### config.mk
export PLATFORM = ihp-sg13g2
export DESIGN_NAME = cla_seq_adder_ctrl
export DESIGN_NICKNAME = d
export VERILOG_FILES = /design/src/rtl/cla_pkg.sv /design/src/rtl/cla4_slice.sv /design/src/rtl/cla_seq_adder_ctrl.sv
export SDC_FILE = /design/constraint.sdc
export NUM_CORES = 1
export LEC_CHECK = 0
export BUFFER_PORTS_ARGS = -buffer_cell sg13g2_buf_2
export CAP_MARGIN = 20
export CORE_UTILIZATION = 59
export CTS_BUF_LIST = sg13g2_buf_16
export CTS_CLUSTER_SIZE = 4
export DETAILED_ROUTE_END_ITERATION = 6
export GPL_ROUTABILITY_DRIVEN = 0
export GPL_TIMING_DRIVEN = 0
export PLACE_DENSITY = 0.87
export SKIP_LAST_GASP = 1
export SLEW_MARGIN = 10
export SYNTH_ARGS = -nofsm -noshare
export SYNTH_HDL_FRONTEND = slang
export SYNTH_SLANG_ARGS = --single-unit
export TNS_END_PERCENT = 1
### constraint.sdc
create_clock -name clk -period 2.74 [get_ports clk]
set_input_delay 0.548 -clock clk [delete_from_list [all_inputs] [get_ports clk]]
set_output_delay 0.548 -clock clk [all_outputs]
set_load 0.005 [all_outputs]
### src/rtl/cla_pkg.sv
// Shared types and constants for the nibble-serial CLA adder.
// The FSM encoding lives here so the top and any wrapper agree on it.
package cla_pkg;

  localparam int SLICE_W = 4;

  typedef enum logic [1:0] {
    S_IDLE = 2'd0,
    S_RUN  = 2'd1,
    S_DONE = 2'd2
  } state_e;

  localparam logic [1:0] IDLE = 2'd0;
  localparam logic [1:0] RUN  = 2'd1;
  localparam logic [1:0] DONE = 2'd2;

endpackage

### src/rtl/cla4_slice.sv
// Combinational 4-bit carry-look-ahead slice.
// All four carries are derived from cin in parallel.
module cla4_slice
  import cla_pkg::*;
(
  input  logic [SLICE_W-1:0] a,
  input  logic [SLICE_W-1:0] b,
  input  logic               cin,
  output logic [SLICE_W-1:0] s,
  output logic               c4
);

  logic [SLICE_W-1:0] p;
  logic [SLICE_W-1:0] g;
  logic [SLICE_W-1:0] c;

  assign p = a ^ b;
  assign g = a & b;

  assign c[0] = cin;
  assign c[1] = g[0] | (p[0] & cin);
  assign c[2] = g[1] | (p[1] & g[0])
              | (p[1] & p[0] & cin);
  assign c[3] = g[2] | (p[2] & g[1])
              | (p[2] & p[1] & g[0])
              | (p[2] & p[1] & p[0] & cin);
  assign c4   = g[3] | (p[3] & g[2])
              | (p[3] & p[2] & g[1])
              | (p[3] & p[2] & p[1] & g[0])
              | (p[3] & p[2] & p[1] & p[0] & cin);

  assign s = p ^ c;

endmodule

### src/rtl/cla_seq_adder_ctrl.sv
// Nibble-serial adder: one shared CLA slice, LSB nibble first,
// carry registered between steps, valid/ready on both sides.
module cla_seq_adder_ctrl
  import cla_pkg::*;
#(
  parameter int WIDTH = 16
) (
  input  logic             clk,
  input  logic             rst_n,
  input  logic             in_valid,
  output logic             in_ready,
  input  logic [WIDTH-1:0] in_a,
  input  logic [WIDTH-1:0] in_b,
  input  logic             in_cin,
  output logic             out_valid,
  input  logic             out_ready,
  output logic [WIDTH-1:0] out_sum,
  output logic             out_cout,
  output logic             busy
);

  localparam int NSLICE = WIDTH / SLICE_W;
  localparam int IDXW   = $clog2(NSLICE);
  localparam logic [IDXW-1:0] LAST = IDXW'(NSLICE - 1);

  logic [1:0]       state_q, state_d;
  logic [IDXW-1:0]  idx_q, idx_d;
  logic             carry_q, carry_d;
  logic [WIDTH-1:0] op_a_q, op_a_d;
  logic [WIDTH-1:0] op_b_q, op_b_d;
  logic [WIDTH-1:0] sum_q, sum_d;
  logic             cout_q, cout_d;

  logic [SLICE_W-1:0] sl_a;
  logic [SLICE_W-1:0] sl_b;
  logic [SLICE_W-1:0] sl_s;
  logic               sl_c4;

  assign sl_a = op_a_q[SLICE_W*idx_q +: SLICE_W];
  assign sl_b = op_b_q[SLICE_W*idx_q +: SLICE_W];

  cla4_slice u_slice (
    .a   (sl_a),
    .b   (sl_b),
    .cin (carry_q),
    .s   (sl_s),
    .c4  (sl_c4)
  );

  always_comb begin
    state_d = state_q;
    idx_d   = idx_q;
    carry_d = carry_q;
    op_a_d  = op_a_q;
    op_b_d  = op_b_q;
    sum_d   = sum_q;
    cout_d  = cout_q;
    unique case (state_q)
      IDLE: begin
        if (in_valid) begin
          op_a_d  = in_a;
          op_b_d  = in_b;
          carry_d = in_cin;
          idx_d   = '0;
          state_d = RUN;
        end
      end
      RUN: begin
        sum_d[SLICE_W*idx_q +: SLICE_W] = sl_s;
        carry_d = sl_c4;
        if (idx_q == LAST) begin
          cout_d  = sl_c4;
          idx_d   = '0;
          state_d = DONE;
        end else begin
          idx_d = idx_q + 1'b1;
        end
      end
      DONE: begin
        if (out_ready) begin
          state_d = IDLE;
        end
      end
      default: begin
        state_d = IDLE;
      end
    endcase
  end

  always_ff @(posedge clk or negedge rst_n) begin
    if (!rst_n) begin
      state_q <= IDLE;
      idx_q   <= '0;
      carry_q <= 1'b0;
      op_a_q  <= '0;
      op_b_q  <= '0;
      sum_q   <= '0;
      cout_q  <= 1'b0;
    end else begin
      state_q <= state_d;
      idx_q   <= idx_d;
      carry_q <= carry_d;
      op_a_q  <= op_a_d;
      op_b_q  <= op_b_d;
      sum_q   <= sum_d;
      cout_q  <= cout_d;
    end
  end

  assign in_ready  = (state_q == IDLE);
  assign out_valid = (state_q == DONE);
  assign busy      = (state_q == RUN) || (state_q == DONE);
  assign out_sum   = sum_q;
  assign out_cout  = cout_q;

endmodule
=== Word level (Yosys, flattened, before mapping) ===
Cells that the tools add are included.

* Bitwise operators: 29
* Reduce and logical (&&, ||, !) cells: 7
* $add $sub $neg: 2
* Equal/unequal tests: 6
* Multiplexer cells: 10
* Shift-type cells: 4

{| class="wikitable"
|+ Operator list
! operator !! count
|-
| negation 4 -> 34 bit || 1
|-
| variable shift 4 x 34 -> 16 bit, first input constant || 1
|-
| indexed part select 4 x 34 -> 16 bit || 1
|-
| indexed part select 16 x 5 -> 4 bit || 2
|-
| AND 1 bit || 16
|-
| bitwise mux 16 bit || 1
|-
| two-way mux 2 bit || 5
|-
| OR 1 bit || 10
|-
| bitwise XOR 4 bit || 2
|-
| case mux 2 bit (3 select lines) || 1
|-
| AND reduction 2 bit || 3
|-
| AND 4 bit || 1
|-
| equality test 2 bit, second input constant || 2
|-
| inequality test 2 bit, second input constant || 2
|-
| case mux 2 bit (2 select lines) || 1
|-
| AND reduction 3 bit || 1
|-
| adder 2 x 1 -> 2 bit, second input constant || 1
|-
| equality test 2 x 1 -> 1 bit, second input constant || 1
|-
| zero test 2 bit || 1
|-
| inequality test 2 x 1 -> 1 bit, second input constant || 1
|-
| case mux 1 bit (2 select lines) || 1
|-
| nonzero test 2 bit || 1
|-
| logical OR 1 bit || 1
|-
| two-way mux 1 bit || 1
|}

* Output and inout port bits: 20
* Word-level logic and storage cells: 65
* Bits in registers: 54
* Bits of input ports: 37

=== Depth between registers and ports, before layout ===
Gate-level depths: netlist (run 1).

* Depth after elaboration: 9
* Mapped depth: 8
* Mapped depth without buffers: 5

=== By module ===
Synthesis (run 1) repeated with hierarchy kept, for this count alone.

* Cells, all modules: 170
* Area total of the unflattened synthesis: 4505.0 um^2

{| class="wikitable"
|+ By module, submodules not included
! module !! area each (um^2) !! cells an instance !! instances
|-
| cla_seq_adder_ctrl || 4265.6 || 148 || 1
|-
| cla4_slice || 239.5 || 22 || 1
|}

=== Worst setup path after synthesis (run 1) ===
Ideal clock, no wire load.

* Kind: flip-flop to flip-flop
* From: register idx_q[0]
* To: register sum_q[10], in the netlist out_sum[10]
* Library setup time: 0.121 ns
* Path buffers: 1
* Stages on the path, launching flop included: 7
* Setup slack: 1.437 ns
* Arrival: 1.182 ns
* Clock period less this slack: 1.303 ns
* Cell sequence: dfrbpq_1 > buf_16 > mux4_1 > a21oi_2 > o21ai_1 > a221oi_1 > mux2_1

* Cells in the longest elaborated chain, start to end: 9

{| class="wikitable"
|+ Ends and longest elaborated chain
! element !! line !! RTL
|-
| start, declared || cla_seq_adder_ctrl.sv:27 || <nowiki>logic [IDXW-1:0] idx_q, idx_d;</nowiki>
|-
| start signal, assigned || cla_seq_adder_ctrl.sv:101 || <nowiki>idx_q <= idx_d;</nowiki>
|-
| indexed part select 16 x 5 -> 4 bit (on tied branches) || cla_seq_adder_ctrl.sv:39, cla_seq_adder_ctrl.sv:40 ||
|-
| bitwise XOR 4 bit or AND 4 bit (tied branches) || cla4_slice.sv:17, cla4_slice.sv:18 ||
|-
| AND 1 bit (on tied branches) || cla4_slice.sv:24, cla4_slice.sv:25, cla4_slice.sv:26 ||
|-
| OR 1 bit, or another cell as far along || cla4_slice.sv:24 || <nowiki>assign c[3] = g[2] | (p[2] & g[1])</nowiki>
|-
| OR 1 bit or AND 1 bit (tied branches) || cla4_slice.sv:25, cla4_slice.sv:26 ||
|-
| OR 1 bit || cla4_slice.sv:26 || <nowiki>| (p[2] & p[1] & p[0] & cin);</nowiki>
|-
| bitwise XOR 4 bit || cla4_slice.sv:32 || <nowiki>assign s = p ^ c;</nowiki>
|-
| indexed part select 4 x 34 -> 16 bit || cla_seq_adder_ctrl.sv:69 || <nowiki>sum_d[SLICE_W*idx_q +: SLICE_W] = sl_s;</nowiki>
|-
| bitwise mux 16 bit * || cla_seq_adder_ctrl.sv:69 ||
|-
| end signal, assigned || cla_seq_adder_ctrl.sv:105 || <nowiki>sum_q <= sum_d;</nowiki>
|-
| end, declared || cla_seq_adder_ctrl.sv:31 || <nowiki>logic [WIDTH-1:0] sum_q, sum_d;</nowiki>
|}

Every way passes the cells marked *; elsewhere a longest branch is shown, timed or not.
A chain may end at the register's enable or synchronous reset.

=== Worst setup path after layout (run 1) ===
* From: register idx_q[1]
* To: register sum_q[2], in the netlist out_sum[2]

The elaborated chain is that of the path after synthesis.

==> flow_metrics.py, run 1 <==
metrics = {
    "worst_setup_path": {
        "r2r_cells": 8,
        "arrival_ns": 1.77,
        "crit_path_end_kind": "register",
        "critPathMaxFanout": 8,
        "required_ns": 2.78,
        "cp-start-kind": "register",
        "worst-setup-path-type": "reg -> reg",
    },
    "synthesis": {
        "syn_area_um2": 4740,
        "yosysWarningCount": 1,
        "ys_seq_area_share_pct": 55.8,
        "synth.ff_latch_count": 54,
        "synthDistinctLibCells": 29,
        "synth_cells": 206,
        "postSynthAreaPerCell_um2": 23.0,
        "synthFlopType": "dfrbpq_1",
        "synth_nets": 243,
    },
    "detailed_routing": {
        "first_iter_violations": 93,
        "via_count": 1828,
        "via_per_inst": 6.37,
        "drcViolationCount": 0,
        "first_pass_iters": 4,
        "avgRoutedWirePerCell_um": 28.7,
        "drt_wl_total_um": 8240,
        "ant_nets": 0,
    },
    "finish": {
        "n_antenna_cell": 0,
        "fin_area_um2": 5770,
        "fin_cells": 287,
        "layout_commonest_cell": "buf_2",
        "fillers": 315,
        "final_cell_mix": "buf_2 (56), dfrbpq_1 (54), mux2_1 (44)",
        "drive_gt1_share_pct": 24.4,
        "finalNetCount": 324,
        "area_growth_syn_to_layout_pct": 21.7,
    },
    "sta": {
        "drv_fanout": 0,
        "rsz0062_at_grt": "false",
        "slew_viol_final": 0,
        "hold_viol": 0,
        "min_period_ns": 1.73,
        "fmax_mhz": 577,
        "setup_viol": 0,
        "fin_crit_sh_pct": 63.3,
        "worst_slack_ns": 1.01,
        "tightest_slew_ns": 0.490,
        "tns_ns": 0,
        "slew_headroom_pct": 80.5,
        "fin_skew_ns": 0.00255,
    },
    "clock_network": {
        "htree_num_levels": 3,
        "postCtsSetupBuffers": 0,
        "tritoncts": "built",
        "holdBufCountCts": 0,
        "clock_latency_ns": 0.16,
        "cts_sinks": 54,
        "cts_root_buf": "buf_16",
        "cts_made_buffers": 9,
        "cts_buffer_depth": 2,
        "clk_pin_slew_worst_paths_ns": 0.02,
        "cts_resized": 0,
    },
    "global_routing": {
        "grt_pass1_vias": 1992,
        "grt_first_pass_wirelength_um": 13200,
        "grt_max_degree": 9,
        "grt_usage_pct": 7.80,
        "antenna_found_initial": 0,
        "globalRoute.totalOverflow": 0,
    },
    "floorplanning": {
        "start_util_pct": 61.1,
        "fp.dieW_um": 125,
        "rows": 23,
        "die-area_um2": 15500,
        "die_y_um": 125,
        "ios": 57,
        "tap_cells": 0,
        "core_area_um2": 7760,
    },
    "placement": {
        "placed_cells": 276,
        "pre_cts_slack_ns": 1.03,
        "port_buffers": 56,
        "hpwl_um": 6390,
        "placed_cell_area_um2": 5350,
    },
    "status": {
        "status": "completed",
    },
    "hold_path": {
        "min_path_type": "reg -> reg",
        "hold_depth": 2,
    },
    "flow_run": {
        "drv_cap": 0,
    },
}
==> sequential cells by signal (all words and copies together) (netlist names) <==
name and flops:
op_b_q 16, op_a_q 16, out_sum 16, carry_q 1, idx_q 2, out_cout 1
state_q 2
==> critical path, cell delays in order (launching register included) <==
cell and delay, ns:
dfrbpq_1 0.17, buf_4 0.12, buf_8 0.09, buf_1 0.22, mux4_1 0.36, inv_1 0.07
o21ai_1 0.09, a221oi_1 0.33, mux2_1 0.17
==> per-layer routing <==
| metal | track usage, % | up-vias | routed length (um) |
|---|---|---|---|
| Metal1 | - | 965 | - |
| Metal2 | 19.7 | 826 | 4360 |
| Metal3 | 12.3 | 37 | 3660 |
| Metal4 | 0.123 | 0 | 220 |
| Metal5 | 0 | - | 0 |
==> layout make-up <==
type	count	area [um2]	share of cell area (%)
Buffer	12	149	2.58
Sequential cell	54	2650	45.8
Clock inverter	2	10.9	0.189
Timing Repair Buffer	70	610	10.6
Clock buffer	9	408	7.07
Inverter	5	27.2	0.472
Multi-Input combinational cell	135	1920	33.3
==> through the flow <==
stage	hold WS, ns	utilization [%]
after floorplan	0.274	-
after detailed placement	0.302	69.0
after CTS	0.310	74.4
after global placement	0.292	67.6
after global routing	0.320	74.4
final	0.309	74.4
==> final timing paths <==
path	from	to	slack [ns]
setup / recovery	idx_q[1]$_DFFE_PN0P_	out_sum[2]$_DFFE_PN0P_	1.01
hold / removal	out_cout$_DFFE_PN0P_	out_cout$_DFFE_PN0P_	0.31
setup reg to reg	idx_q[1]$_DFFE_PN0P_	out_sum[2]$_DFFE_PN0P_	1.01
hold reg to reg	out_cout$_DFFE_PN0P_	out_cout$_DFFE_PN0P_	0.31
max in group asynchronous	rst_n	op_a_q[10]$_DFFE_PN0P_	1.49
min in group asynchronous	rst_n	op_b_q[6]$_DFFE_PN0P_	0.69
==> Yosys cell counts (all sizes together), types with 5 or more instances <==
cell	count	area, um2
o21ai	15	136
mux4	8	305
inv	5	27.2
nand2	13	94.3
buf	12	149
mux2	44	798
nand4	8	87.1
dfrbpq	54	2650
and2	5	45.4
a22oi	5	54.2
nor2	8	61.7
nand2b	5	45.4
xnor2	5	72.6
==> kinds of logic after synthesis <==
kind of cell | count (synthesis) | synth area share (%)
flops | 54 | 55.8
mux | 52 | 23.3
simple gates | 48 | 9.03
compound gates | 29 | 6.38
buf+inv | 17 | 3.71
xor+xnor | 6 | 1.84
Power of run 1 is not shown: default switching activity piles up to over one toggle a cycle in this logic, so the estimate is an artifact.
==> run 2, diff against run 1 <==
--- a/config.mk
+++ b/config.mk
@@ -7,13 +7,13 @@
 export LEC_CHECK = 0
 export BUFFER_PORTS_ARGS = -buffer_cell sg13g2_buf_2
 export CAP_MARGIN = 20
-export CORE_UTILIZATION = 59
+export CORE_UTILIZATION = 50
 export CTS_BUF_LIST = sg13g2_buf_16
 export CTS_CLUSTER_SIZE = 4
 export DETAILED_ROUTE_END_ITERATION = 6
 export GPL_ROUTABILITY_DRIVEN = 0
 export GPL_TIMING_DRIVEN = 0
-export PLACE_DENSITY = 0.87
+export PLACE_DENSITY = 0.78
 export SKIP_LAST_GASP = 1
 export SLEW_MARGIN = 10
 export SYNTH_ARGS = -nofsm -noshare
==> constraint.sdc (replaced) <==
create_clock -name clk -period 1.55 [get_ports clk]
set_input_delay 0.31 -clock clk [delete_from_list [all_inputs] [get_ports clk]]
set_output_delay 0.31 -clock clk [all_outputs]
set_load 0.005 [all_outputs]
==> run 2 against run 1 <==
- global-route usage shrank 0.98 points
- first-iteration DRC count is 12% lower
- sequential share of layout area fell by 0.58 points
- clock skew grew 0.0025 ns
- setup slack worse by 0.90 ns
- wire length increased by 1.4%
- cell count is 2.8% higher
- critical path depth grew 1
- worst hold slack got worse by 0.014 ns
- die area up 13%
- non-clock buffer count is 8 higher
- critical path type unchanged
==> flow_metrics.py, run 2 (synthesis results as in run 1) <==
metrics = {
    "placement": {
        "hpwl_um": 6520,
        "port_buffers": 56,
        "placed_cell_area_um2": 5350,
        "placed_cells": 276,
    },
    "floorplanning": {
        "ios": 57,
        "start_util_pct": 51.8,
        "die_y_um": 132,
        "die-area_um2": 17500,
        "tap_cells": 0,
        "fp.dieW_um": 132,
        "core_area_um2": 9160,
        "rows": 25,
    },
    "finish": {
        "multi_input_area_um2": 1930,
        "final_cell_mix": "buf_2 (59), dfrbpq_1 (54), mux2_1 (44)",
        "layout_commonest_cell": "buf_2",
        "fin_cells": 295,
        "fillers": 441,
        "area_growth_syn_to_layout_pct": 23.3,
        "fin_area_um2": 5850,
        "drive_gt1_share_pct": 25.4,
        "finalNetCount": 332,
        "final_core_util_pct": 63.8,
        "n_antenna_cell": 0,
        "regArea_um2": 2650,
    },
    "sta": {
        "fin_skew_ns": 0.00509,
        "rsz0062_at_grt": "true",
        "min_period_ns": 1.44,
        "fin_crit_sh_pct": 93.2,
        "drv_fanout": 0,
        "fmax_mhz": 692,
        "tightest_slew_ns": 0.537,
        "hold_viol": 0,
        "slew_headroom_pct": 78.6,
        "slew_viol_final": 0,
        "setup_viol": 0,
    },
    "worst_setup_path": {
        "critical_path.max_stage_delay_ns": 0.21,
        "crit_slowest_cell": "dfrbpq_1",
        "crit_chain": "buf_16 > buf_1 > buf_1 > mux4_1 > xor2_1 > buf_2 > nor2_2 > nand4_1 > nand4_1",
        "r2r-start": "idx_q[0]$_DFFE_PN0P_",
        "required_ns": 1.59,
        "cp-start-kind": "register",
        "worst-setup-path-type": "reg -> reg",
        "arrival_ns": 1.48,
        "critPathMaxFanout": 8,
        "crit_path_end_kind": "register",
        "crit_path_start": "idx_q[0]$_DFFE_PN0P_",
    },
    "flow_run": {
        "drv_cap": 0,
    },
    "status": {
        "status": "completed",
    },
    "global_routing": {
        "grt_first_pass_wirelength_um": 13300,
        "grt_max_degree": 9,
        "grt_usage_pct": 6.83,
        "antenna_found_initial": 0,
        "grt_pass1_vias": 2021,
        "globalRoute.totalOverflow": 0,
    },
    "detailed_routing": {
        "ant_nets": 0,
        "via_count": 1808,
        "avgRoutedWirePerCell_um": 28.3,
        "via_per_inst": 6.13,
        "drt_wl_total_um": 8350,
        "first_iter_violations": 82,
        "first_pass_iters": 4,
        "drcViolationCount": 0,
    },
    "clock_network": {
        "cts_made_buffers": 9,
        "cts_sinks": 54,
        "cts_buffer_depth": 2,
        "htree_num_levels": 3,
        "clk_pin_slew_worst_paths_ns": 0.02,
        "tritoncts": "built",
        "cts_root_buf": "buf_16",
        "holdBufCountCts": 0,
        "clock_latency_ns": 0.16,
    },
    "hold_path": {
        "hold_start": "out_ready",
        "min_path_type": "in -> reg",
    },
}
-- run 2: changes by cell type in the layout (fill, tap and decap cells not counted) --
cell    before  now
buf_4        1    2
nor2_2       1    2
buf_1       23   27
nor2_1       7    6
buf_2       56   59
-- run 2: critical path: cells and delay by family (launching register included) --
kind	cells	cell delay, ns
buf+inv	4	0.49
simple gates	3	0.28
flops	1	0.21
mux	1	0.21
xor+xnor	1	0.12
-- run 2: per-layer routing --
layer	vias to the layer above	track usage [%]	wire length, um
Metal5	-	0	0
Metal4	0	0.135	235
Metal2	795	16.8	4270
Metal3	37	11.1	3850
Metal1	976	-	-
-- run 2: timing repair --
item / CTS / global route
pin swaps: 1 / 2
resized for setup: 1 / 3
setup buffers: 1 / 7
endpoints found under the setup margin: 8 / 8
-- run 2: cell type report --
class / count / share of cell area, %
buffer: 12 / 2.58
clock buffer: 9 / 6.98
clock inverter: 2 / 0.186
sequential: 54 / 45.3
timing repair buffer: 78 / 11.6
inverter: 5 / 0.466
multi-input combinational: 135 / 32.9
-- run 2: per-stage QoR --
stage	setup WS [ns]	TNS, ns	hold slack, ns
6_report	0.106	0	0.294
5_1_grt	-0.0190	-0.0190	0.301
4_1_cts	0.0285	0	0.290
3_5_place_dp	-0.159	-0.809	0.298
3_3_place_gp	0.0527	0	0.293
2_1_floorplan	0.247	0	0.274
-- run 2: final timing paths --
kind                                          end  slack [ns]  cells after the start
max in group asynchronous  out_sum[9]$_DFFE_PN0P_        0.35                      5
min                        state_q[1]$_DFFE_PN0P_        0.29                      2
min reg2reg                  out_cout$_DFFE_PN0P_        0.31                      2
max                        out_sum[3]$_DFFE_PN0P_        0.11                      9
min in group asynchronous  op_b_q[12]$_DFFE_PN0P_        0.45                      2
max reg2reg                out_sum[3]$_DFFE_PN0P_        0.11                      9
Power of run 2 is left out for the same reason.
==> run 3, diff against run 2 <==
--- a/config.mk
+++ b/config.mk
@@ -7,6 +7,8 @@
 export LEC_CHECK = 0
 export BUFFER_PORTS_ARGS = -buffer_cell sg13g2_buf_2
 export CAP_MARGIN = 20
+export CORE_ASPECT_RATIO = 1.5
+export CORE_MARGIN = 20
 export CORE_UTILIZATION = 50
 export CTS_BUF_LIST = sg13g2_buf_16
 export CTS_CLUSTER_SIZE = 4
==> run 3 against run 2 <==
- non-clock buffer count is 3 lower
- register-to-register slack worse by 0.04 ns
- largest cell class unchanged
- cell area is 0.43% lower
- sequential share of layout area is 0.20 points higher
- fmax is 2.7% lower
- via count is 1.4% higher
- setup slack worse by 0.040 ns
==> flow_metrics.py, run 3 (synthesis results as in run 1) <==
metrics = {
    "worst_setup_path": {
        "critPathMaxFanout": 8,
        "critical_path.max_stage_delay_ns": 0.22,
        "crit_chain": "buf_16 > buf_1 > buf_1 > mux4_1 > xor2_1 > buf_2 > and2_1 > nand2_1 > nand4_1",
        "required_ns": 1.57,
        "critPathBufInv": 4,
        "cp_top_family": "buffers and inverters",
        "cp-start-kind": "register",
        "crit_path_end_kind": "register",
        "arrival_ns": 1.51,
        "worst-setup-path-type": "reg -> reg",
        "crit_slowest_cell": "mux4_1",
        "critPathMostFrequentCell": "buf_1",
    },
    "sta": {
        "slew_headroom_pct": 78.9,
        "min_period_ns": 1.48,
        "fin_skew_ns": 0.00281,
        "worst_slack_ns": 0.0656,
        "tightest_slew_ns": 0.529,
        "hold_viol": 0,
        "rsz0062_at_grt": "true",
        "drv_fanout": 0,
        "setup_viol": 0,
        "tns_ns": 0,
        "fin_crit_sh_pct": 95.8,
        "fmax_mhz": 674,
        "slew_viol_final": 0,
    },
    "finish": {
        "final_core_util_pct": 64.8,
        "layout_commonest_cell": "buf_2",
        "drive_gt1_share_pct": 25.0,
        "final_cell_mix": "buf_2 (57), dfrbpq_1 (54), mux2_1 (44)",
        "fillers": 430,
        "multi_input_area_um2": 1930,
        "area_growth_syn_to_layout_pct": 22.7,
        "regArea_um2": 2650,
        "n_antenna_cell": 0,
        "finalNetCount": 329,
        "fin_cells": 292,
    },
    "clock_network": {
        "holdBufCountCts": 0,
        "clk_pin_slew_worst_paths_ns": 0.02,
        "cts_made_buffers": 9,
        "tritoncts": "built",
        "htree_num_levels": 3,
        "clock_latency_ns": 0.16,
        "cts_root_buf": "buf_16",
        "cts_buffer_depth": 2,
        "cts_sinks": 54,
    },
    "flow_run": {
        "drv_cap": 0,
    },
    "placement": {
        "pre_cts_slack_ns": -0.0892,
        "hpwl_um": 6840,
        "port_buffers": 56,
        "placed_cells": 276,
    },
    "global_routing": {
        "grt_usage_pct": 6.40,
        "antenna_found_initial": 0,
        "grt_pass1_vias": 1904,
        "grt_first_pass_wirelength_um": 13200,
        "globalRoute.totalOverflow": 0,
        "grt_max_degree": 9,
    },
    "detailed_routing": {
        "via_per_inst": 6.28,
        "drcViolationCount": 0,
        "drt_wl_total_um": 8620,
        "via_count": 1834,
        "first_pass_iters": 4,
        "avgRoutedWirePerCell_um": 29.5,
        "ant_nets": 0,
        "first_iter_violations": 89,
    },
    "floorplanning": {
        "die_y_um": 159,
        "rows": 30,
        "tap_cells": 0,
        "fp.dieW_um": 120,
        "ios": 57,
        "die-area_um2": 19000,
        "core_area_um2": 8980,
        "start_util_pct": 52.8,
    },
    "hold_path": {
        "min_path_type": "in -> reg",
    },
    "status": {
        "status": "completed",
    },
}
## run 3: layout make-up
class / instances / area share (%)
buffer: 12 / 2.56
clock buffer: 9 / 7.01
clock inverter: 2 / 0.187
inverter: 5 / 0.468
multi-input combinational: 135 / 33.1
sequential: 54 / 45.4
timing repair buffer: 75 / 11.3
## run 3: worst reg2reg max path, stage by stage, from the launching register on
cell	delay (ns)
dfrbpq_1	0.21
buf_16	0.10
buf_1	0.09
buf_1	0.19
mux4_1	0.22
xor2_1	0.12
buf_2	0.11
and2_1	0.12
nand2_1	0.05
nand4_1	0.13
## run 3: metrics by stage
step | hold WS (ns) | area (um2)
detailed placement | 0.290 | 5350
floorplan | 0.274 | 4740
finish | 0.293 | 5820
global placement | 0.285 | 5250
global route | 0.288 | 5820
CTS | 0.282 | 5810
## run 3: repair_timing
item	4_1_cts	5_1_grt
gates resized for setup	2	1
pin swaps	1	1
cloned	0	0
setup buffers	4	1
setup endpoints to repair	4	8
## run 3: metal layers
metal | share of wire [%] | vias to the layer above | wire (um) | global-route usage, %
Metal1 | - | 974 | - | -
Metal2 | 57 | 830 | 4940 | 17.2
Metal3 | 41 | 30 | 3550 | 9.27
Metal4 | 1.5 | 0 | 126 | 0
Metal5 | 0 | - | 0 | 0
## run 3: worst paths after layout
kind                       cells past startpoint  slack [ns]                  from                     end
max reg2reg                                    9        0.07  idx_q[0]$_DFFE_PN0P_  out_sum[3]$_DFFE_PN0P_
min reg2reg                                    2        0.30  out_cout$_DFFE_PN0P_    out_cout$_DFFE_PN0P_
min                                            2        0.29             out_ready  state_q[1]$_DFFE_PN0P_
min in group asynchronous                      2        0.48                 rst_n   op_b_q[8]$_DFFE_PN0P_
max                                            9        0.07  idx_q[0]$_DFFE_PN0P_  out_sum[3]$_DFFE_PN0P_
max in group asynchronous                      4        0.39                 rst_n   op_a_q[2]$_DFFE_PN0P_
Power of run 3 is left out for the same reason.
